This run uses the ASAP7 PDK with modified .lib files. The gates' delay, capacitance and power values were changed, so the results differ from those of the original ASAP7. The other PDK files (.lef, .gds, wire RC) are unchanged.

==> src/rtl/cs_pkg.sv <==
// Shared sizes, window type and helpers for the cs_approx_avg filter.
// The optional CS_VALID_EN macro is consumed by the top module only.
`timescale 1ns/1ps
package cs_pkg;
    localparam int IN_W  = 8;
    localparam int OUT_W = 10;
    localparam int WIN   = 9;
    localparam int SUM_W = 12;
    localparam int TOT_W = 13;

    // Entry 0 is the newest sample, entry WIN-1 the oldest.
    typedef logic [WIN-1:0][IN_W-1:0] win_t;

    function automatic logic [IN_W-1:0] max2(input logic [IN_W-1:0] a,
                                             input logic [IN_W-1:0] b);
        return (a > b) ? a : b;
    endfunction
endpackage

==> src/rtl/cs_appr_sel.sv <==
// Picks the largest window sample not exceeding xavg: mask each entry
// that is too large, then reduce the survivors with a max tree.
`timescale 1ns/1ps
module cs_appr_sel
    import cs_pkg::*;
(
    input  logic [WIN-1:0][IN_W-1:0] win,
    input  logic [IN_W-1:0]          xavg,
    output logic [IN_W-1:0]          xappr
);
    logic [IN_W-1:0] masked [WIN];
    logic [IN_W-1:0] lvl1   [4];
    logic [IN_W-1:0] lvl2   [2];
    logic [IN_W-1:0] lvl3;

    // A masked entry becomes 0, which never beats a genuine candidate.
    always_comb begin
        for (int i = 0; i < WIN; i++) begin
            masked[i] = (win[i] <= xavg) ? win[i] : '0;
        end
    end

    assign lvl1[0] = max2(masked[0], masked[1]);
    assign lvl1[1] = max2(masked[2], masked[3]);
    assign lvl1[2] = max2(masked[4], masked[5]);
    assign lvl1[3] = max2(masked[6], masked[7]);
    assign lvl2[0] = max2(lvl1[0], lvl1[1]);
    assign lvl2[1] = max2(lvl1[2], lvl1[3]);
    assign lvl3    = max2(lvl2[0], lvl2[1]);
    assign xappr   = max2(lvl3, masked[8]);
endmodule

==> src/rtl/cs_approx_avg.sv <==
// Streaming approximate-average filter: Y = floor((S + 9*Xappr)/8) over the
// last 9 samples. Define CS_VALID_EN to add the Y_valid fill indicator.
`timescale 1ns/1ps
module cs_approx_avg
    import cs_pkg::*;
(
    input  logic             clk,
    input  logic             reset,
    input  logic [IN_W-1:0]  X,
    output logic [OUT_W-1:0] Y
`ifdef CS_VALID_EN
    ,
    output logic             Y_valid
`endif
);
    // floor(S/9) == (S*3641) >> 15 exactly for S <= 2295 (3641*9 = 2^15+1).
    localparam logic [23:0] RECIP9 = 24'd3641;

    win_t             win_q;
    win_t             win_d;
    logic [SUM_W-1:0] sum;
    logic [23:0]      prod;
    logic [IN_W-1:0]  xavg;
    logic [IN_W-1:0]  xappr;
    logic [TOT_W-1:0] tot;

    assign win_d = {win_q[WIN-2:0], X};

    always_comb begin
        sum = '0;
        for (int i = 0; i < WIN; i++) begin
            sum = sum + SUM_W'(win_d[i]);
        end
    end

    assign prod = 24'(sum) * RECIP9;
    assign xavg = IN_W'(prod >> 15);

    cs_appr_sel u_sel (
        .win   (win_d),
        .xavg  (xavg),
        .xappr (xappr)
    );

    assign tot = TOT_W'(sum) + (TOT_W'(xappr) << 3) + TOT_W'(xappr);

    always_ff @(posedge clk or posedge reset) begin
        if (reset) begin
            win_q <= '0;
            Y     <= '0;
        end else begin
            win_q <= win_d;
            Y     <= OUT_W'(tot >> 3);
        end
    end

`ifdef CS_VALID_EN
    logic [3:0] fill_cnt;

    // Y_valid rises on the edge that captures the ninth sample (count 8 -> 9).
    always_ff @(posedge clk or posedge reset) begin
        if (reset) begin
            fill_cnt <= '0;
            Y_valid  <= 1'b0;
        end else begin
            if (fill_cnt < 4'(WIN)) fill_cnt <= fill_cnt + 4'd1;
            if (fill_cnt >= 4'(WIN - 1)) Y_valid <= 1'b1;
        end
    end
`endif
endmodule

==> config.mk <==
export PLATFORM = asap7
export DESIGN_NAME = cs_approx_avg
export DESIGN_NICKNAME = d
export VERILOG_FILES = /design/src/rtl/cs_pkg.sv /design/src/rtl/cs_appr_sel.sv /design/src/rtl/cs_approx_avg.sv
export SDC_FILE = /design/constraint.sdc
export NUM_CORES = 1
export LEC_CHECK = 0
export BC_NLDM_LIB_FILES = /design/modified/asap7sc7p5t_AO_RVT_FF_nldm_211120.lib /design/modified/asap7sc7p5t_INVBUF_RVT_FF_nldm_220122.lib /design/modified/asap7sc7p5t_OA_RVT_FF_nldm_211120.lib /design/modified/asap7sc7p5t_SIMPLE_RVT_FF_nldm_211120.lib /design/modified/asap7sc7p5t_SEQ_RVT_FF_nldm_220123.lib
export BUFFER_PORTS_ARGS = -buffer_cell BUFx2_ASAP7_75t_R
export CORE_ASPECT_RATIO = 0.8
export CORE_MARGIN = 2
export CORE_UTILIZATION = 65
export CORNER = BC
export CTS_BUF_LIST = BUFx4_ASAP7_75t_R
export DETAILED_ROUTE_END_ITERATION = 12
export PLACE_DENSITY_LB_ADDON = 0.12
export SKIP_LAST_GASP = 1
export SYNTH_ARGS = -nofsm -noshare
export SYNTH_HDL_FRONTEND = slang
export SYNTH_SLANG_ARGS = --single-unit
==> constraint.sdc <==
# times in ps, capacitances in fF
create_clock -name clk -period 2420 [get_ports clk]
set_input_delay 242 -clock clk [delete_from_list [all_inputs] [get_ports clk]]
set_output_delay 242 -clock clk [all_outputs]
set_load 5 [all_outputs]
==> asap7_excerpts/config.mk <==
# From asap7/config.mk (excerpt)
# A value set with ?= is a default, which the design's own settings replace.
export DONT_USE_CELLS          = *x1p*_ASAP7* *xp*_ASAP7*
export DONT_USE_CELLS          += SDF* ICG*
export MIN_ROUTING_LAYER       ?= M2
export MIN_CLK_ROUTING_LAYER   ?= M4
export MAX_ROUTING_LAYER       ?= M7
==> asap7_excerpts/tech.lef <==
# From asap7/lef/asap7_tech_1x_201209.lef (excerpt)
LAYER M1
  TYPE ROUTING ;
  DIRECTION VERTICAL ;
  PITCH 0.036 ;
  WIDTH 0.018 ;
END M1
LAYER M2
  TYPE ROUTING ;
  DIRECTION HORIZONTAL ;
  WIDTH 0.018 ;
  PITCH 0.045 0.036 ;
END M2
LAYER M3
  TYPE ROUTING ;
  DIRECTION VERTICAL ;
  PITCH 0.036 ;
  WIDTH 0.018 ;
END M3
LAYER M4
  TYPE ROUTING ;
  DIRECTION HORIZONTAL ;
  PITCH 0.048 ;
  WIDTH 0.024 ;
END M4
LAYER M5
  TYPE ROUTING ;
  DIRECTION VERTICAL ;
  PITCH 0.048 ;
  WIDTH 0.024 ;
END M5
LAYER M6
  TYPE ROUTING ;
  DIRECTION HORIZONTAL ;
  PITCH 0.064 ;
  WIDTH 0.032 ;
END M6
LAYER M7
  TYPE ROUTING ;
  DIRECTION VERTICAL ;
  PITCH 0.064 ;
  WIDTH 0.032 ;
  TYPE ROUTING ;
  DIRECTION VERTICAL ;
END M7
# From asap7/lef/asap7sc7p5t_28_R_1x_220121a.lef (excerpt)
SITE asap7sc7p5t
  CLASS CORE ;
  SIZE 0.054 BY 0.270 ;
END asap7sc7p5t
==> asap7_excerpts/setRC.tcl <==
# From asap7/setRC.tcl (excerpt)
# Resistance in kohm and capacitance in fF, per um of wire. Final timing uses extracted values instead.
set_layer_rc -layer M2 -resistance 4.62311E-02 -capacitance 1.84542E-01
set_layer_rc -layer M3 -resistance 3.63251E-02 -capacitance 1.53955E-01
set_layer_rc -layer M4 -resistance 2.03083E-02 -capacitance 1.89434E-01
set_layer_rc -layer M5 -resistance 1.93005E-02 -capacitance 1.71593E-01
set_layer_rc -layer M6 -resistance 1.18619E-02 -capacitance 1.76146E-01
set_layer_rc -layer M7 -resistance 1.25311E-02 -capacitance 1.47030E-01
set_wire_rc -signal -resistance 3.23151E-02 -capacitance 1.73323E-01
set_wire_rc -clock -resistance 5.13971E-02 -capacitance 1.44549E-01
==> asap7_excerpts/modified/cells.lib <==
/* modified .lib: these are not the original PDK's values */
/* Excerpt of the modified library that the flow read. Cells: for some kinds of gate, the type with
   the most total area after synthesis of the first run. It also covers part of the worst setup path
   after layout of the first run. Delay tables are given for some arcs of that path, cut to the rows
   and columns near its slews and loads. Of an arc's conditions, only those that set its delay on
   the path are kept. The other tables are samples, cut to their first index points. All files have
   the units and conditions of the first. Everything else is left out. */
/* /design/modified/asap7sc7p5t_AO_RVT_FF_nldm_211120.lib (modified) */
library (asap7sc7p5t_AO_RVT_FF_nldm_211120) {
  delay_model : table_lookup;
  capacitive_load_unit (1,ff);
  leakage_power_unit : "1pW";
  time_unit : "1ps";
  voltage_unit : "1V";
  nom_voltage : 0.77;
  lu_table_template (delay_template_7x7_x1) {
    variable_1 : input_net_transition;
    variable_2 : total_output_net_capacitance;
  }
  cell (AO21x1_ASAP7_75t_R) {
    area : 0.08748;
    leakage_power () {
      value : 98.4181;
    }
    pin (Y) {
      direction : output;
      function : "(A1 * A2) + (B)";
      max_capacitance : 46.08;
    }
    pin (A1) {
      direction : input;
      capacitance : 0.74401;
    }
    pin (A2) {
      direction : input;
      capacitance : 0.761008;
    }
    pin (B) {
      direction : input;
      capacitance : 0.761356;
    }
  }
  cell (AO221x1_ASAP7_75t_R) {
    area : 0.1458;
    pin (Y) {
      direction : output;
      function : "(A1 * A2) + (B1 * B2) + (C)";
      max_capacitance : 46.08;
      timing () {
        related_pin : "B1";
        timing_sense : positive_unate;
        timing_type : combinational;
        when : "(A1 * !A2 * B2 * !C)";
        cell_fall (delay_template_7x7_x1) {
          index_1 ("5, 10");
          index_2 ("1.44, 2.88, 5.76");
          values ( \
            "24.9385, 29.8683, 38.4112", \
            "26.3645, 31.2873, 39.8504" \
          );
        }
      }
    }
    pin (A1) {
      direction : input;
      capacitance : 0.629278;
    }
    pin (A2) {
      direction : input;
      capacitance : 0.588254;
    }
    pin (B1) {
      direction : input;
      capacitance : 0.684522;
    }
    pin (B2) {
      direction : input;
      capacitance : 0.645103;
    }
    pin (C) {
      direction : input;
      capacitance : 0.641294;
    }
  }
}
/* /design/modified/asap7sc7p5t_INVBUF_RVT_FF_nldm_220122.lib (modified) */
library (asap7sc7p5t_INVBUF_RVT_FF_nldm_211120) {
  lu_table_template (delay_template_7x7_x1) {
    variable_1 : input_net_transition;
    variable_2 : total_output_net_capacitance;
  }
  cell (BUFx2_ASAP7_75t_R) {
    area : 0.0729;
    leakage_power () {
      value : 72.1922;
    }
    pin (Y) {
      direction : output;
      function : "A";
      max_capacitance : 92.16;
      timing () {
        related_pin : "A";
        timing_sense : positive_unate;
        timing_type : combinational;
        cell_fall (delay_template_7x7_x1) {
          index_1 ("5, 10");
          index_2 ("11.52, 23.04, 46.08");
          values ( \
            "24.254, 36.636, 61.2773", \
            "25.7335, 38.1292, 62.7623" \
          );
        }
      }
    }
    pin (A) {
      direction : input;
      capacitance : 0.628976;
    }
  }
  cell (INVx1_ASAP7_75t_R) {
    area : 0.04374;
    leakage_power () {
      value : 39.4656;
    }
    pin (Y) {
      direction : output;
      function : "!A";
      max_capacitance : 46.08;
      timing () {
        related_pin : "A";
        timing_sense : negative_unate;
        timing_type : combinational;
        cell_rise (delay_template_7x7_x1) {
          index_1 ("10, 20, 40, 80, 160");
          index_2 ("0.72, 1.44, 2.88");
          values ( \
            "6.21629, 8.24607, 11.8329", \
            "8.16516, 10.8613, 15.1098", \
            "10.8876, 14.463, 20.1543", \
            "14.6338, 19.5428, 27.1293", \
            "20.0905, 26.607, 36.7152" \
          );
        }
      }
    }
    pin (A) {
      direction : input;
      capacitance : 0.840971;
    }
  }
}
/* /design/modified/asap7sc7p5t_OA_RVT_FF_nldm_211120.lib (modified) */
library (asap7sc7p5t_OA_RVT_FF_nldm_211120) {
  lu_table_template (delay_template_7x7_x1) {
    variable_1 : input_net_transition;
    variable_2 : total_output_net_capacitance;
  }
  cell (OA21x2_ASAP7_75t_R) {
    area : 0.10206;
    leakage_power () {
      value : 68.6679;
    }
    pin (Y) {
      direction : output;
      function : "(A1 * B) + (A2 * B)";
      max_capacitance : 92.16;
      timing () {
        related_pin : "A1";
        timing_sense : positive_unate;
        timing_type : combinational;
        cell_rise (delay_template_7x7_x1) {
          index_1 ("5, 10, 20");
          index_2 ("1.44, 2.88, 5.76");
          values ( \
            "15.3067, 17.7833, 22.0255", \
            "16.737, 19.2141, 23.453", \
            "19.4792, 21.9308, 26.1611" \
          );
        }
      }
    }
    pin (A1) {
      direction : input;
      capacitance : 0.803864;
    }
    pin (A2) {
      direction : input;
      capacitance : 0.843037;
    }
    pin (B) {
      direction : input;
      capacitance : 0.827217;
    }
  }
}
/* /design/modified/asap7sc7p5t_SIMPLE_RVT_FF_nldm_211120.lib (modified) */
library (asap7sc7p5t_SIMPLE_RVT_FF_nldm_250407) {
  lu_table_template (delay_template_7x7) {
    variable_1 : input_net_transition;
    variable_2 : total_output_net_capacitance;
  }
  power_lut_template (power_template_7x7) {
    variable_1 : input_transition_time;
    variable_2 : total_output_net_capacitance;
  }
  cell (AND2x2_ASAP7_75t_R) {
    area : 0.08748;
    cell_leakage_power : 60.3171;
    leakage_power () {
      value : 60.3171;
    }
    pin (Y) {
      direction : output;
      function : "(A * B)";
      max_capacitance : 92.16;
      timing () {
        related_pin : "A";
        timing_sense : positive_unate;
        timing_type : combinational;
        cell_rise (delay_template_7x7) {
          index_1 ("5, 10");
          index_2 ("1.44, 2.88, 5.76");
          values ( \
            "15.0996, 17.6851, 22.1451", \
            "16.1074, 18.6905, 23.1446" \
          );
        }
      }
    }
    pin (A) {
      direction : input;
      capacitance : 0.757806;
    }
    pin (B) {
      direction : input;
      capacitance : 0.773195;
    }
  }
  cell (FAx1_ASAP7_75t_R) {
    area : 0.20412;
    cell_leakage_power : 125.07;
    leakage_power () {
      value : 125.07;
    }
    pin (CON) {
      direction : output;
      function : "(!A * !B) + (!A * !CI) + (!B * !CI)";
      max_capacitance : 46.08;
      timing () {
        related_pin : "CI";
        timing_sense : negative_unate;
        timing_type : combinational;
        when : "(A * !B)";
        cell_fall (delay_template_7x7) {
          index_1 ("10, 20");
          index_2 ("1.44, 2.88, 5.76, 11.52");
          values ( \
            "17.5178, 24.2724, 37.5853, 64.0493", \
            "20.9117, 27.6847, 41.0421, 67.5546" \
          );
        }
      }
      timing () {
        related_pin : "CI";
        timing_sense : negative_unate;
        timing_type : combinational;
        when : "(!A * B)";
        cell_rise (delay_template_7x7) {
          index_1 ("40, 80");
          index_2 ("0.72, 1.44, 2.88");
          values ( \
            "26.0325, 31.3774, 40.5163", \
            "33.7295, 40.7391, 52.5673" \
          );
        }
      }
      internal_power () {
        related_pin : "CI";
        rise_power (power_template_7x7) {
          index_1 ("5, 10");
          index_2 ("0.72, 1.44");
          values ( \
            "0.659641, 0.664184", \
            "0.649934, 0.657058" \
          );
        }
      }
    }
    pin (SN) {
      direction : output;
      function : "(A * B * !CI) + (A * !B * CI) + (!A * B * CI) + (!A * !B * !CI)";
      max_capacitance : 46.08;
    }
    pin (A) {
      direction : input;
      capacitance : 2.06371;
    }
    pin (B) {
      direction : input;
      capacitance : 2.2644;
    }
    pin (CI) {
      direction : input;
      capacitance : 1.6678;
    }
  }
  cell (NAND2x1_ASAP7_75t_R) {
    area : 0.08748;
    cell_leakage_power : 77.4042;
    leakage_power () {
      value : 77.4042;
    }
    pin (Y) {
      direction : output;
      function : "(!A) + (!B)";
      max_capacitance : 46.08;
      timing () {
        related_pin : "A";
        timing_sense : negative_unate;
        timing_type : combinational;
        cell_rise (delay_template_7x7) {
          index_1 ("5, 10");
          index_2 ("0.72, 1.44, 2.88");
          values ( \
            "6.4366, 8.09848, 11.3289", \
            "7.797, 9.46881, 12.7212" \
          );
        }
      }
    }
    pin (A) {
      direction : input;
      capacitance : 1.20846;
    }
    pin (B) {
      direction : input;
      capacitance : 1.21022;
    }
  }
  cell (NOR2x1_ASAP7_75t_R) {
    area : 0.08748;
    cell_leakage_power : 29.8174;
    leakage_power () {
      value : 29.8174;
    }
    pin (Y) {
      direction : output;
      function : "(!A * !B)";
      max_capacitance : 46.08;
      timing () {
        related_pin : "A";
        timing_sense : negative_unate;
        timing_type : combinational;
        cell_rise (delay_template_7x7) {
          index_1 ("5, 10");
          index_2 ("0.72, 1.44");
          values ( \
            "6.45256, 8.24906", \
            "7.61158, 9.46542" \
          );
        }
      }
    }
    pin (A) {
      direction : input;
      capacitance : 1.03497;
    }
    pin (B) {
      direction : input;
      capacitance : 1.04898;
    }
  }
  cell (OR2x2_ASAP7_75t_R) {
    area : 0.08748;
    cell_leakage_power : 79.0313;
    leakage_power () {
      value : 79.0313;
    }
    pin (Y) {
      direction : output;
      function : "(A) + (B)";
      max_capacitance : 92.16;
      timing () {
        related_pin : "A";
        timing_sense : positive_unate;
        timing_type : combinational;
        cell_rise (delay_template_7x7) {
          index_1 ("5, 10");
          index_2 ("1.44, 2.88, 5.76");
          values ( \
            "13.4267, 15.6407, 19.5436", \
            "14.8937, 17.102, 21.0122" \
          );
        }
      }
    }
    pin (A) {
      direction : input;
      capacitance : 0.688943;
    }
    pin (B) {
      direction : input;
      capacitance : 0.68645;
    }
  }
  cell (TIEHIx1_ASAP7_75t_R) {
    area : 0.04374;
    cell_leakage_power : 0.622689;
    leakage_power () {
      value : 0.622689;
    }
    pin (H) {
      direction : output;
      function : "1";
    }
  }
  cell (XNOR2x1_ASAP7_75t_R) {
    area : 0.17496;
    pin (Y) {
      direction : output;
      function : "(A * B) + (!A * !B)";
      max_capacitance : 46.08;
      timing () {
        related_pin : "B";
        timing_sense : non_unate;
        timing_type : combinational;
        cell_rise (delay_template_7x7) {
          index_1 ("10, 20, 40");
          index_2 ("0.72, 1.44");
          values ( \
            "6.61009, 8.07576", \
            "7.96685, 9.67776", \
            "9.9918, 12.0412" \
          );
        }
      }
    }
    pin (A) {
      direction : input;
      capacitance : 2.15196;
    }
    pin (B) {
      direction : input;
      capacitance : 2.17503;
    }
  }
  cell (XNOR2x2_ASAP7_75t_R) {
    area : 0.16038;
    cell_leakage_power : 128.123;
    leakage_power () {
      value : 128.123;
    }
    pin (Y) {
      direction : output;
      function : "(A * B) + (!A * !B)";
      max_capacitance : 92.16;
      internal_power () {
        related_pin : "B";
        rise_power (power_template_7x7) {
          index_1 ("5, 10, 20");
          index_2 ("1.44, 2.88, 5.76");
          values ( \
            "1.19157, 1.21038, 1.22634", \
            "1.18019, 1.19787, 1.2148", \
            "1.17329, 1.19132, 1.20841" \
          );
        }
      }
    }
    pin (A) {
      direction : input;
      capacitance : 1.38527;
    }
    pin (B) {
      direction : input;
      capacitance : 1.29836;
    }
  }
}
/* /design/modified/asap7sc7p5t_SEQ_RVT_FF_nldm_220123.lib (modified) */
library (asap7sc7p5t_SEQ_RVT_FF_nldm_220123) {
  lu_table_template (delay_template_7x7) {
    variable_1 : input_net_transition;
    variable_2 : total_output_net_capacitance;
  }
  power_lut_template (passive_power_template_7x1) {
    variable_1 : input_transition_time;
  }
  cell (DFFASRHQNx1_ASAP7_75t_R) {
    area : 0.37908;
    leakage_power () {
      value : 236.432;
    }
    pin (QN) {
      direction : output;
      function : "IQN";
      max_capacitance : 46.08;
      timing () {
        related_pin : "CLK";
        timing_sense : non_unate;
        timing_type : rising_edge;
        cell_rise (delay_template_7x7) {
          index_1 ("5, 10, 20");
          index_2 ("0.72, 1.44");
          values ( \
            "33.2495, 36.4282", \
            "34.6131, 37.8009", \
            "37.0501, 40.2383" \
          );
        }
      }
    }
    pin (CLK) {
      direction : input;
      capacitance : 0.548436;
      internal_power () {
        when : "(!D * !RESETN * !SETN * !QN)";
        rise_power (passive_power_template_7x1) {
          index_1 ("5, 10");
          values ( \
            "0.27429, 0.270321" \
          );
        }
      }
    }
    pin (D) {
      direction : input;
      capacitance : 0.679538;
    }
    pin (RESETN) {
      direction : input;
      capacitance : 0.875171;
    }
    pin (SETN) {
      direction : input;
      capacitance : 1.26926;
    }
    ff (IQN,IQNN) {
      clear : "!SETN";
      clocked_on : "CLK";
      next_state : "!D";
      preset : "!RESETN";
    }
  }
}
Results with the modified .lib:
Yosys cells after proc, flatten, opt, wreduce, memory -nomap -nowiden:

Cells that the tools add are included.

* order comparisons: 17
* add/sub/neg operators: 10
* multiplexer cells: 17
* $mul: 1

Operator list (number)
* 2-to-1 mux 8 bit: 17
* less-or-equal comparator 8 bit: 9
* greater-than comparator 8 bit: 8
* adder 12 x 8 -> 12 bit: 4
* multiplier 12 x 12 -> 23 bit (second input constant): 1
* adder 12 x 11 -> 13 bit: 1
* adder 13 x 8 -> 13 bit: 1
* adder 11 x 8 -> 12 bit: 1
* adder 10 x 8 -> 11 bit: 1
* adder 9 x 8 -> 10 bit: 1
* adder 8 x 8 -> 9 bit: 1

* output and inout port bits: 10
* flip-flop bits (word level): 74
* logic and storage cells: 54
* bits of input ports: 10

Logic depth before layout (Yosys ltp):

Gate-level depths: netlist of the first run.

* depth in word-level cells: 21
* depth in mapped cells: 76
* depth with buffers taken out: 66

Cells and area by module:

From an unflattened synthesis of the first run, not the netlist that was laid out.

* cell total of the unflattened synthesis: 1633
* area total of the unflattened synthesis: 202.633 um^2

By module, submodules not included
* cs_appr_sel: area an instance 113.768 um^2, cells each 1013, seq. area each 0.000 um^2, times used 1
* cs_approx_avg: area an instance 88.865 um^2, cells each 620, seq. area each 28.052 um^2, times used 1

Worst setup path after synthesis of the first run:

Ideal clock, no wire load.

* path kind: input-to-reg
* start point: input X[2]
* end point: register Y[7]
* data required time: 2406.6 ps
* arrival: 2146.2 ps
* path buffers: 6
* library setup time: 13.4 ps
* path slack: 260.4 ps
* cell stages on the path: 68
* cell sequence: FAx1 > FAx1 > FAx1 > INVx1 > FAx1 > NOR2x1 > AND3x1 > FAx1 > MAJx2 > AOI211x1 > OA211x2 > OA21x2 > XNOR2x2 > INVx1 > FAx1 > XOR2x2 > FAx1 > INVx1 > [... 32 more ...] > OA21x2 > XNOR2x2 > OR4x1 > BUFx3 > AOI211x1 > OR4x1 > NAND2x1 > FAx1 > INVx1 > FAx1 > MAJx2 > MAJx2 > MAJx2 > MAJx2 > MAJx2 > MAJx2 > AO221x1 > XNOR2x1

* word-level cells in the longest chain between the ends: 21
* elaborated cells on any way between the ends: 45
* those cells by class: add/sub: 10; mul: 1; order compare: 17; mux: 17

RTL lines
* from (decl): RTL line cs_approx_avg.sv:9 `input logic [IN_W-1:0] X,`
* adder 8 x 8 -> 9 bit: RTL line cs_approx_avg.sv:32 `sum = sum + SUM_W'(win_d[i]);`
* adder 9 x 8 -> 10 bit: RTL line cs_approx_avg.sv:32
* adder 10 x 8 -> 11 bit: RTL line cs_approx_avg.sv:32
* adder 11 x 8 -> 12 bit: RTL line cs_approx_avg.sv:32
* adder 12 x 8 -> 12 bit (4 in a row): RTL line cs_approx_avg.sv:32
* multiplier 12 x 12 -> 23 bit: RTL line cs_approx_avg.sv:36 `assign prod = 24'(sum) * RECIP9;`
* less-or-equal comparator 8 bit: RTL line cs_appr_sel.sv:19 `masked[i] = (win[i] <= xavg) ? win[i] : '0;`
* 2-to-1 mux 8 bit: RTL line cs_appr_sel.sv:19
* [... 3 more ...]
* 2-to-1 mux 8 bit: RTL line cs_pkg.sv:16 `return (a > b) ? a : b;`
* greater-than comparator 8 bit: RTL line cs_pkg.sv:16
* 2-to-1 mux 8 bit: RTL line cs_pkg.sv:16
* greater-than comparator 8 bit: RTL line cs_pkg.sv:16
* 2-to-1 mux 8 bit: RTL line cs_pkg.sv:16
* adder 12 x 11 -> 13 bit: RTL line cs_approx_avg.sv:45 `assign tot = TOT_W'(sum) + (TOT_W'(xappr) << 3) + TOT_W'(xappr);`
* adder 13 x 8 -> 13 bit (*): RTL line cs_approx_avg.sv:45
* named net tot[10]: RTL line cs_approx_avg.sv:25 `logic [TOT_W-1:0] tot;`
* to (signal assigned): RTL line cs_approx_avg.sv:53 `Y <= OUT_W'(tot >> 3);`
* to (decl): RTL line cs_approx_avg.sv:10 `output logic [OUT_W-1:0] Y`

The timed path passes the listed nets; every way through them passes the cells marked *.

Worst setup path in the final report of the first run:

* start point: input X[3]
* end point: register Y[7]

Same word-level chain as after synthesis.

Cells and area after synthesis of the first run, for the excerpt's cell types:

Cells by type
* DFFASRHQNx1: number 74, area of all instances 28.052 um^2
* XNOR2x2: number 147, area of all instances 23.576 um^2
* FAx1: number 83, area of all instances 16.942 um^2
* NAND2x1: number 96, area of all instances 8.398 um^2
* INVx1: number 178, area of all instances 7.786 um^2
* OA21x2: number 64, area of all instances 6.532 um^2
* AND2x2: number 69, area of all instances 6.036 um^2
* OR2x2: number 66, area of all instances 5.774 um^2
* AO21x1: number 59, area of all instances 5.161 um^2
* NOR2x1: number 58, area of all instances 5.074 um^2
* AO221x1: number 24, area of all instances 3.499 um^2
* BUFx2: number 43, area of all instances 3.135 um^2
* XNOR2x1: number 3, area of all instances 0.525 um^2
* TIEHIx1: number 1, area of all instances 0.044 um^2
* types not in the excerpt (40): number 571, area of all instances 75.349 um^2
* total: number 1536, area of all instances 195.882 um^2

Slew, load and delay along the final worst setup path of the first run:

Extracted parasitics: loads include the wires, and delays are computed at the effective capacitance, not at the whole load.

* path kind: input-to-reg
* input arrival: 242.0 ps

Arc by arc
* BUFx2: arc A -> Y, edges fall -> fall, input wire delay 0.1 ps, input slew 0.2 ps, load 14.67 fF, arc delay 24.4 ps, output arrival 266.5 ps
* FAx1: arc A -> CON, edges fall -> rise, input wire delay 3.8 ps, input slew 40.8 ps, load 2.73 fF, arc delay 37.5 ps, output arrival 307.9 ps
* FAx1: arc CON -> SN, edges rise -> fall, input wire delay 0.0 ps, input slew 59.9 ps, load 1.93 fF, arc delay 25.6 ps, output arrival 333.4 ps
* FAx1: arc CI -> CON, edges fall -> rise, input wire delay 0.2 ps, input slew 50.7 ps, load 2.48 fF, arc delay 40.9 ps, output arrival 374.6 ps
* FAx1: arc CON -> SN, edges rise -> fall, input wire delay 0.0 ps, input slew 56.7 ps, load 1.89 fF, arc delay 24.8 ps, output arrival 399.4 ps
* FAx1: arc CI -> CON, edges fall -> rise, input wire delay 0.2 ps, input slew 49.2 ps, load 1.03 fF, arc delay 30.3 ps, output arrival 429.9 ps
* FAx1: arc CON -> SN, edges rise -> fall, input wire delay 0.0 ps, input slew 41.3 ps, load 0.95 fF, arc delay 17.2 ps, output arrival 447.1 ps
* INVx1: arc A -> Y, edges fall -> rise, input wire delay 0.1 ps, input slew 34.0 ps, load 1.78 fF, arc delay 14.6 ps, output arrival 461.7 ps
* FAx1: arc CI -> CON, edges rise -> fall, input wire delay 0.2 ps, input slew 18.2 ps, load 5.50 fF, arc delay 39.0 ps, output arrival 500.9 ps
* FAx1: arc CON -> SN, edges fall -> rise, input wire delay 0.0 ps, input slew 68.6 ps, load 2.60 fF, arc delay 37.1 ps, output arrival 538.0 ps
* INVx1: arc A -> Y, edges rise -> fall, input wire delay 0.3 ps, input slew 64.6 ps, load 2.30 fF, arc delay 18.0 ps, output arrival 556.3 ps
* FAx1: arc B -> CON, edges fall -> rise, input wire delay 0.1 ps, input slew 23.8 ps, load 2.66 fF, arc delay 34.7 ps, output arrival 591.1 ps
* [... 44 more ...]
* FAx1: arc B -> CON, edges fall -> rise, input wire delay 0.2 ps, input slew 12.6 ps, load 4.43 fF, arc delay 41.1 ps, output arrival 2118.1 ps
* FAx1: arc CON -> SN, edges rise -> fall, input wire delay 0.0 ps, input slew 78.5 ps, load 2.47 fF, arc delay 32.1 ps, output arrival 2150.2 ps
* INVx1: arc A -> Y, edges fall -> rise, input wire delay 0.2 ps, input slew 60.5 ps, load 2.28 fF, arc delay 21.0 ps, output arrival 2171.3 ps
* FAx1: arc B -> CON, edges rise -> fall, input wire delay 0.1 ps, input slew 26.1 ps, load 2.69 fF, arc delay 29.9 ps, output arrival 2201.3 ps
* MAJx2: arc B -> Y, edges fall -> fall, input wire delay 0.2 ps, input slew 41.6 ps, load 1.23 fF, arc delay 34.0 ps, output arrival 2235.4 ps
* MAJx2: arc C -> Y, edges fall -> fall, input wire delay 0.1 ps, input slew 12.3 ps, load 2.78 fF, arc delay 26.7 ps, output arrival 2262.3 ps
* MAJx2: arc C -> Y, edges fall -> fall, input wire delay 0.3 ps, input slew 16.7 ps, load 1.20 fF, arc delay 24.9 ps, output arrival 2287.5 ps
* MAJx2: arc C -> Y, edges fall -> fall, input wire delay 0.1 ps, input slew 12.5 ps, load 2.61 fF, arc delay 26.5 ps, output arrival 2314.1 ps
* MAJx2: arc C -> Y, edges fall -> fall, input wire delay 0.1 ps, input slew 14.8 ps, load 3.17 fF, arc delay 28.0 ps, output arrival 2342.2 ps
* MAJx2: arc C -> Y, edges fall -> fall, input wire delay 0.5 ps, input slew 15.4 ps, load 0.97 fF, arc delay 24.1 ps, output arrival 2366.8 ps
* AO221x1: arc B1 -> Y, edges fall -> fall, input wire delay 0.1 ps, input slew 8.6 ps, load 2.21 fF, arc delay 28.5 ps, output arrival 2395.4 ps
* XNOR2x1: arc B -> Y, edges fall -> rise, input wire delay 0.2 ps, input slew 19.4 ps, load 0.73 fF, arc delay 7.9 ps, output arrival 2403.5 ps

* arrival: 2403.5 ps
* data required time: 2452.9 ps
* path slack: 49.3 ps

Results with the modified .lib:
==> results.md, run 1 <==
- Outcome: completed
- M3 Wirelength: 2116 um
- WL final: 4440 um
- Fin cells: 1700
- CP Max Fanout: 29
- CP required: 2453 ps
- Via count: 14690
- Netlist cell types: 54
- Synth Instances: 1536
- Sink Count: 74
- Asr flop ratio synth: 100.0%
- GPL Wtd Cong: 0.6315
- Syn Area/Cell: 0.1275 um^2
- Post-route ant nets: 0
- CTS tree: done
- Clk root buf: BUFx4
- Fraction of layout cells with a size suffix above 1: 40.37%
- Starting DRT DRC Count: 478
- Seq cells post-synth: 74
- Max incr delay on CP: 132 ps
- Post-route setup slack: 49.35 ps
- Crit-path most repeated cell: FAx1
- Initial Util: 67.01%
- Clock buffer depth: 2
- R2R setup slack: 171 ps
- Die H: 19.53 um
- Mapped Area: 195.9 um^2
- Grt ovf: 0
- Skew final: 3.546 ps
- Slew @ Worst Pin: 215.3 ps
- DRC Markers: 0
- Setup violators final: 0
- All-Layer GR Usage: 11.30%
- Crit end category: flip-flop
- Worst skew pair latency: 47 ps
- RR Startpoint: win_d[11]
- Worst EP arrival: 2404 ps
- Sequential fraction of the synthesis area: 14.32%
- DP Wirelength: 3605 um
- Most common flop cell mapped by yosys: DFFASRHQNx1
- Pin count of the biggest net entering global routing: 62
- First-pass GRT wire length: 6744 um
- Hold Path Class: reg -> reg
- Layout area overhead: 2.218%
- Max-Cap Viols: 0
- Min Tclk post-route: 2371 ps
- Final hold slack: 46.62 ps
- Hold_sp: win_d[27]
- Final period util: 97.96%
- F_max: 0.4218 GHz
- M2 Wirelength: 1540 um
- RSZ-0062 raised after global routing: no
- Vias in the first global route: 12480
- Core area: 292.3 um^2
- Rows: 56
- Cts bufs inserted: 9
- Crit Path Class: in -> reg
- Yosys Warn Count: 1
- Number of hold buffers added after CTS: 0
- DP Cell Count: 1674
- Dpl ws: -27.96 ps
- Area after DPL: 197.9 um^2
- Drt via density: 8.640
- Drt first pass iters: 4
- # resized after CTS: 0
- DR WL M4: 722 um
- Final instance area: 200.2 um^2
- Setup crit start: X[3]
- Chip width: 23.41 um
- Slew headroom: 32.72%
- Fin. Hold Viols: 0
- Nets: 1677
- Slowest CP cell: FAx1
- DR WL/cell: 2.612 um
- Clk slew on worst S/H paths: 19 ps
- Ports: 20
- Antenna cell count: 0
- Die area: 457.1 um^2
- PortBufs: 19
- CTS HTree Levels: 3
- Startpoint Class: input port
- Final Slew Violations: 0
## worst paths after layout
check / cells after the start / end
setup / recovery: 61 / Y[7]
hold / removal: 1 / win_d[35]
setup reg to reg: 61 / Y[7]
hold reg to reg: 1 / win_d[35]
max in group asynchronous: 3 / win_d[22]
min in group asynchronous: 2 / Y[0]
## sequential cells by signal, summed over array words and instances (netlist names)
register,cells
win_d,64
Y,10
## worst max-delay path: cells and delay by family
family	cells	cell delay, ps
XOR/XNOR	7	178
AND/OR/NAND/NOR	12	300
AO/OA/AOI/OAI	18	600
adder cells (fa/ha/maj)	19	931
buffers and inverters	5	91
## layout make-up
type | count | area [um^2]
Sequential cell | 74 | 28.05
Timing Repair Buffer | 39 | 3.193
Tie cell | 74 | 3.237
Fill cell | 1582 | 92.07
Clock buffer | 9 | 0.9185
Tap cell | 112 | 3.266
Clock inverter | 6 | 0.3937
Inverter | 178 | 7.800
Multi-Input combinational cell | 1208 | 153.4
## kinds of logic after synthesis
group                      count (synthesis)  share of synthesized area, %
buffers and inverters                    253                         7.361
adders and majority gates                137                         12.27
other                                      1                       0.02233
and+or+nand+nor                          455                         21.98
DFF                                       74                         14.32
xor gates and xnor gates                 190                         15.58
AOI/OAI and AO/OA                        426                         28.47
## cells in the mapped netlist (all sizes together), types with 19 or more instances
library cell	number	area share, %
BUF	75	3.4
OA21	64	3.3
XOR2	40	3.3
XNOR2	150	12
NOR2	60	2.7
AO211	19	2.3
OAI21	48	2.9
MAJ	54	3.6
OA22	23	1.7
OR4	26	1.4
OA31	20	2.2
AOI21	20	1.2
INV	178	4.0
DFFASRHQN	74	14
OR3	44	2.0
NAND2	98	4.4
AND3	38	1.7
AO22	21	1.4
AND2	70	3.2
AO21	69	3.2
OR2	66	2.9
AO221	27	2.0
OA211	48	2.9
FA	83	8.6
## timing repair
| action | CTS | global route |
|---|---|---|
| endpoints found under the hold margin | 0 | 0 |
| setup endpoints to repair | 0 | 3 |
| setup buffers | 0 | 11 |
## through the flow
step	utilization, %	setup TNS (ps)
final	68.50	0
after global routing	68.50	0
after CTS	68.15	0
after detailed placement	67.70	-27.96
after global placement	67.70	-2.473
after floorplan	-	0
## metal layers
| layer | part of all wire (%) | global-route usage (%) | vias up |
|---|---|---|---|
| M7 | 0 | 0 | - |
| M6 | 0.18 | 0 | 0 |
| M5 | 1.2 | 1.181 | 4 |
| M4 | 16 | 3.141 | 73 |
| M3 | 48 | 22.11 | 1207 |
| M2 | 35 | 28.47 | 8200 |
| M1 | - | - | 5204 |
## cells in the final DEF, fill, tap and decap left out, drive strengths merged, types with 44 or more instances in the layout
cell type / n
AND2: 70
AO21: 69
BUF: 48
DFFASRHQN: 74
FA: 83
INV: 184
MAJ: 54
NAND2: 98
NOR2: 60
OA21: 64
OA211: 48
OAI21: 48
OR2: 66
OR3: 44
TIEHI: 74
XNOR2: 150
Power of run 1 is left out: the tool's default activity adds up to more than one toggle a clock period on the data nets, which glitch-free logic cannot reach.
==> run 2: changes to the inputs <==
--- a/config.mk
+++ b/config.mk
@@ -5,15 +5,17 @@
 export SDC_FILE = /design/constraint.sdc
 export NUM_CORES = 1
 export LEC_CHECK = 0
+export ABC_AREA = 1
 export BC_NLDM_LIB_FILES = /design/modified/asap7sc7p5t_AO_RVT_FF_nldm_211120.lib /design/modified/asap7sc7p5t_INVBUF_RVT_FF_nldm_220122.lib /design/modified/asap7sc7p5t_OA_RVT_FF_nldm_211120.lib /design/modified/asap7sc7p5t_SIMPLE_RVT_FF_nldm_211120.lib /design/modified/asap7sc7p5t_SEQ_RVT_FF_nldm_220123.lib
 export BUFFER_PORTS_ARGS = -buffer_cell BUFx2_ASAP7_75t_R
 export CORE_ASPECT_RATIO = 0.8
 export CORE_MARGIN = 2
-export CORE_UTILIZATION = 65
+export CORE_UTILIZATION = 66
 export CORNER = BC
 export CTS_BUF_LIST = BUFx4_ASAP7_75t_R
 export DETAILED_ROUTE_END_ITERATION = 12
 export PLACE_DENSITY_LB_ADDON = 0.12
+export REMOVE_ABC_BUFFERS = 1
 export SKIP_LAST_GASP = 1
 export SYNTH_ARGS = -nofsm -noshare
 export SYNTH_HDL_FRONTEND = slang
Results with the modified .lib:
==> results.md, run 2 <==
- Clock buffer depth: 2 (unchanged)
- Hold Path End: win_d[37] (was win_d[35])
- Nets: 1751 (was 1677)
- Asr flop ratio synth: 100.0% (unchanged)
- Starting DRT DRC Count: 197 (was 478)
- Final Slew Violations: 0 (unchanged)
- Crit-path most repeated cell: NAND2x1 (was FAx1)
- Number of hold buffers added after CTS: 0 (unchanged)
- Slowest CP cell: FAx1 (unchanged)
- Final hold slack: 43.46 ps (was 46.62 ps)
- Post-CTS Repair Setup Buffers: 0 (unchanged)
- Worst EP arrival: 2095 ps (was 2404 ps)
- Max incr delay on CP: 74 ps (was 132 ps)
- Vias in the first global route: 10940 (was 12480)
- Post-route ant nets: 0 (unchanged)
- # resized after CTS: 0 (unchanged)
- GPL Wtd Cong: 0.6142 (was 0.6315)
- Post-layout util: 70.49% (was 68.50%)
- Initial Util: 67.33% (was 67.01%)
- CTS tree: done (unchanged)
- Reg2Reg Depth: 84 (was 61)
- Yosys Warn Count: 1 (unchanged)
- Slew headroom: 47.64% (was 32.72%)
- Mapped Area: 181.3 um^2 (was 195.9 um^2)
- Drt first pass iters: 4 (unchanged)
- Startpoint Class: input port (unchanged)
- Worst skew pair latency: 48 ps (was 47 ps)
- DP Wirelength: 3127 um (was 3605 um)
- Hold Path Class: reg -> reg (unchanged)
- F_max: 0.4853 GHz (was 0.4218 GHz)
- Ports: 20 (unchanged)
- DR WL/cell: 2.008 um (was 2.612 um)
- Core area: 269.3 um^2 (was 292.3 um^2)
- CP required: 2454 ps (was 2453 ps)
- Seq cells post-synth: 74 (unchanged)
- First-pass GRT wire length: 5595 um (was 6744 um)
- Clk slew on worst S/H paths: 19 ps (about the same)
- CP Max Fanout: 19 (was 29)
- Drt via density: 6.814 (was 8.640)
- Most numerous cell in the Yosys netlist: NAND2x1 (was INVx1)
- Clk root buf: BUFx4 (unchanged)
- Main combinational cell family by area after synthesis: simple AND/OR/NAND/NOR gates (was compound AO/OA/AOI/OAI gates)
- Most frequent cells in the layout: NAND2x1, INVx1, NOR2x1, XOR2x2, FAx1 (was INVx1, XNOR2x2, NAND2x1, FAx1)
- Die H: 18.82 um (was 19.53 um)
- Slew @ Worst Pin: 167.5 ps (was 215.3 ps)
- Final period util: 85.16% (was 97.96%)
- Crit end category: flip-flop (unchanged)
- Fin. Hold Viols: 0 (unchanged)
- Cts bufs inserted: 9 (unchanged)
- Adder-Cell Fraction of Synth Area: 11.30% (was 12.27%)
- Antenna cell count: 0 (unchanged)
- Rows: 54 (was 56)
- Min Tclk post-route: 2061 ps (was 2371 ps)
- Sink Count: 74 (unchanged)
- Sequential fraction of the synthesis area: 15.47% (was 14.32%)
- Chip width: 22.53 um (was 23.41 um)
- Max-Cap Viols: 0 (unchanged)
- Via count: 12070 (was 14690)
- Hold-critical path depth: 1 (unchanged)
- RSZ-0062 raised after global routing: no (unchanged)
- Top routing layer used: M6 (unchanged)
- Commonest non-fill, non-tap cell in the layout: NAND2x1 (was INVx1)
- DR WL M4: 540 um (was 722 um)
- Complex-gate fraction of the synthesized area: 8.460% (was 28.47%)
- Fraction of layout cells with a size suffix above 1: 20.87% (was 40.37%)
- M2 Wirelength: 1368 um (was 1540 um)
- WL final: 3557 um (was 4440 um)
- Synth top area share: 15.63% (was 14.32%)
- Ranking of synthesized cells by area: NAND2x1, DFFASRHQNx1, NOR2x1 (was DFFASRHQNx1, XNOR2x2, FAx1)
- Synth Instances: 1566 (was 1536)
- Outcome: completed (unchanged)
- Die area: 424.1 um^2 (was 457.1 um^2)
- PortBufs: 19 (unchanged)
- Area share of and/or/nand/nor cells after synthesis: 42.31% (was 21.98%)
- Grt ovf: 0 (unchanged)
- Netlist cell types: 39 (was 54)
- M3 Wirelength: 1610 um (was 2116 um)
- Setup violators final: 0 (unchanged)
- Setup TNS: 0 ps (unchanged)
- Most common flop cell mapped by yosys: DFFASRHQNx1 (unchanged)
- Skew final: 4.181 ps (was 3.546 ps)
- DRC Markers: 0 (unchanged)
- RR Startpoint: win_d[34] (was win_d[11])
- Pin count of the biggest net entering global routing: 57 (was 62)
- Area leader, netlist: NAND2x1 (was DFFASRHQNx1)
- Crit Path Class: in -> reg (unchanged)
- Layout area overhead: 4.688% (was 2.218%)
- Syn Area/Cell: 0.1158 um^2 (was 0.1275 um^2)
- Worst R2R End: Y[7] (unchanged)
- CTS HTree Levels: 3 (unchanged)
- Largest register FFs: 64 (unchanged)
- Hold_sp: win_d[29] (was win_d[27])
- Xor and xnor fraction of the mapped netlist area: 14.71% (was 15.58%)
- All-Layer GR Usage: 10.17% (was 11.30%)
- R2R setup slack: 493 ps (was 171 ps)
- Synth cell count leaders: NAND2x1, INVx1, NOR2x1, XOR2x2, FAx1 (was INVx1, XNOR2x2, NAND2x1, FAx1, DFFASRHQNx1)
-- run 2: cell count changes in the layout (fill, tap and decap cells not counted), moves of 27 or more --
cell     before  now
NOR2x1       58  257
NAND3x1      18   62
OA21x2       64   17
OR3x1        41    4
OR2x2        66    9
NAND2x1      96  324
AND2x2       69   41
NAND2x2       2   30
MAJx2        54   27
INVx1       178  284
XOR2x2       40  134
OA211x2      48    2
XNOR2x2     147   29
AO21x1       59   29
-- run 2: critical path, delay by kind of cell --
kind / cells / cell delay [ps]
adder cells (fa/ha/maj): 10 / 529
buffers and inverters: 9 / 109
XOR/XNOR: 9 / 222
AND/OR/NAND/NOR: 48 / 735
AO/OA/AOI/OAI: 8 / 213
-- run 2: stage by stage --
stage	setup WS, ps	instances	cell area [um^2]
6_report	359.2	1771	189.8
5_1_grt	292.1	1771	189.8
4_1_cts	379.4	1771	189.8
3_5_place_dp	334.0	1755	187.8
3_3_place_gp	356.2	1755	187.8
2_1_floorplan	486.5	1627	183.2
-- run 2: metal layers --
| layer | up-vias | global-route usage, % |
|---|---|---|
| M7 | - | 0 |
| M6 | 0 | 0 |
| M5 | 6 | 1.026 |
| M4 | 43 | 3.779 |
| M3 | 715 | 18.82 |
| M2 | 6672 | 26.13 |
| M1 | 4632 | - |
-- run 2: kinds of logic (layout without fill, tap and decap cells) --
family          count (synthesis)  after routing
fa+ha+maj                     110            110
simple gates                  776            776
flops                          74             74
compound gates                138            138
other cells                     1             74
xor+xnor                      166            166
buf+inv                       301            325
-- run 2: layout make-up --
class | instances | area [um^2]
multi-input combinational | 1190 | 139.2
sequential | 74 | 28.05
fill | 1555 | 79.46
timing repair buffer | 20 | 1.473
tie | 74 | 3.237
inverter | 289 | 12.71
clock inverter | 7 | 1.064
tap | 108 | 3.149
clock buffer | 9 | 0.9185
-- run 2: how the worst max path moves through the flow --
stage          start  endpoint  slack (ps)  cells past startpoint
2_1_floorplan   X[2]      Y[7]         486                     81
6_report        X[2]      Y[7]         359                     84
5_1_grt         X[2]      Y[7]         292                     84
4_1_cts         X[2]      Y[7]         379                     84
3_5_place_dp    X[2]      Y[7]         334                     84
3_3_place_gp    X[2]      Y[7]         356                     84
Power of run 2 is left out for the same reason.
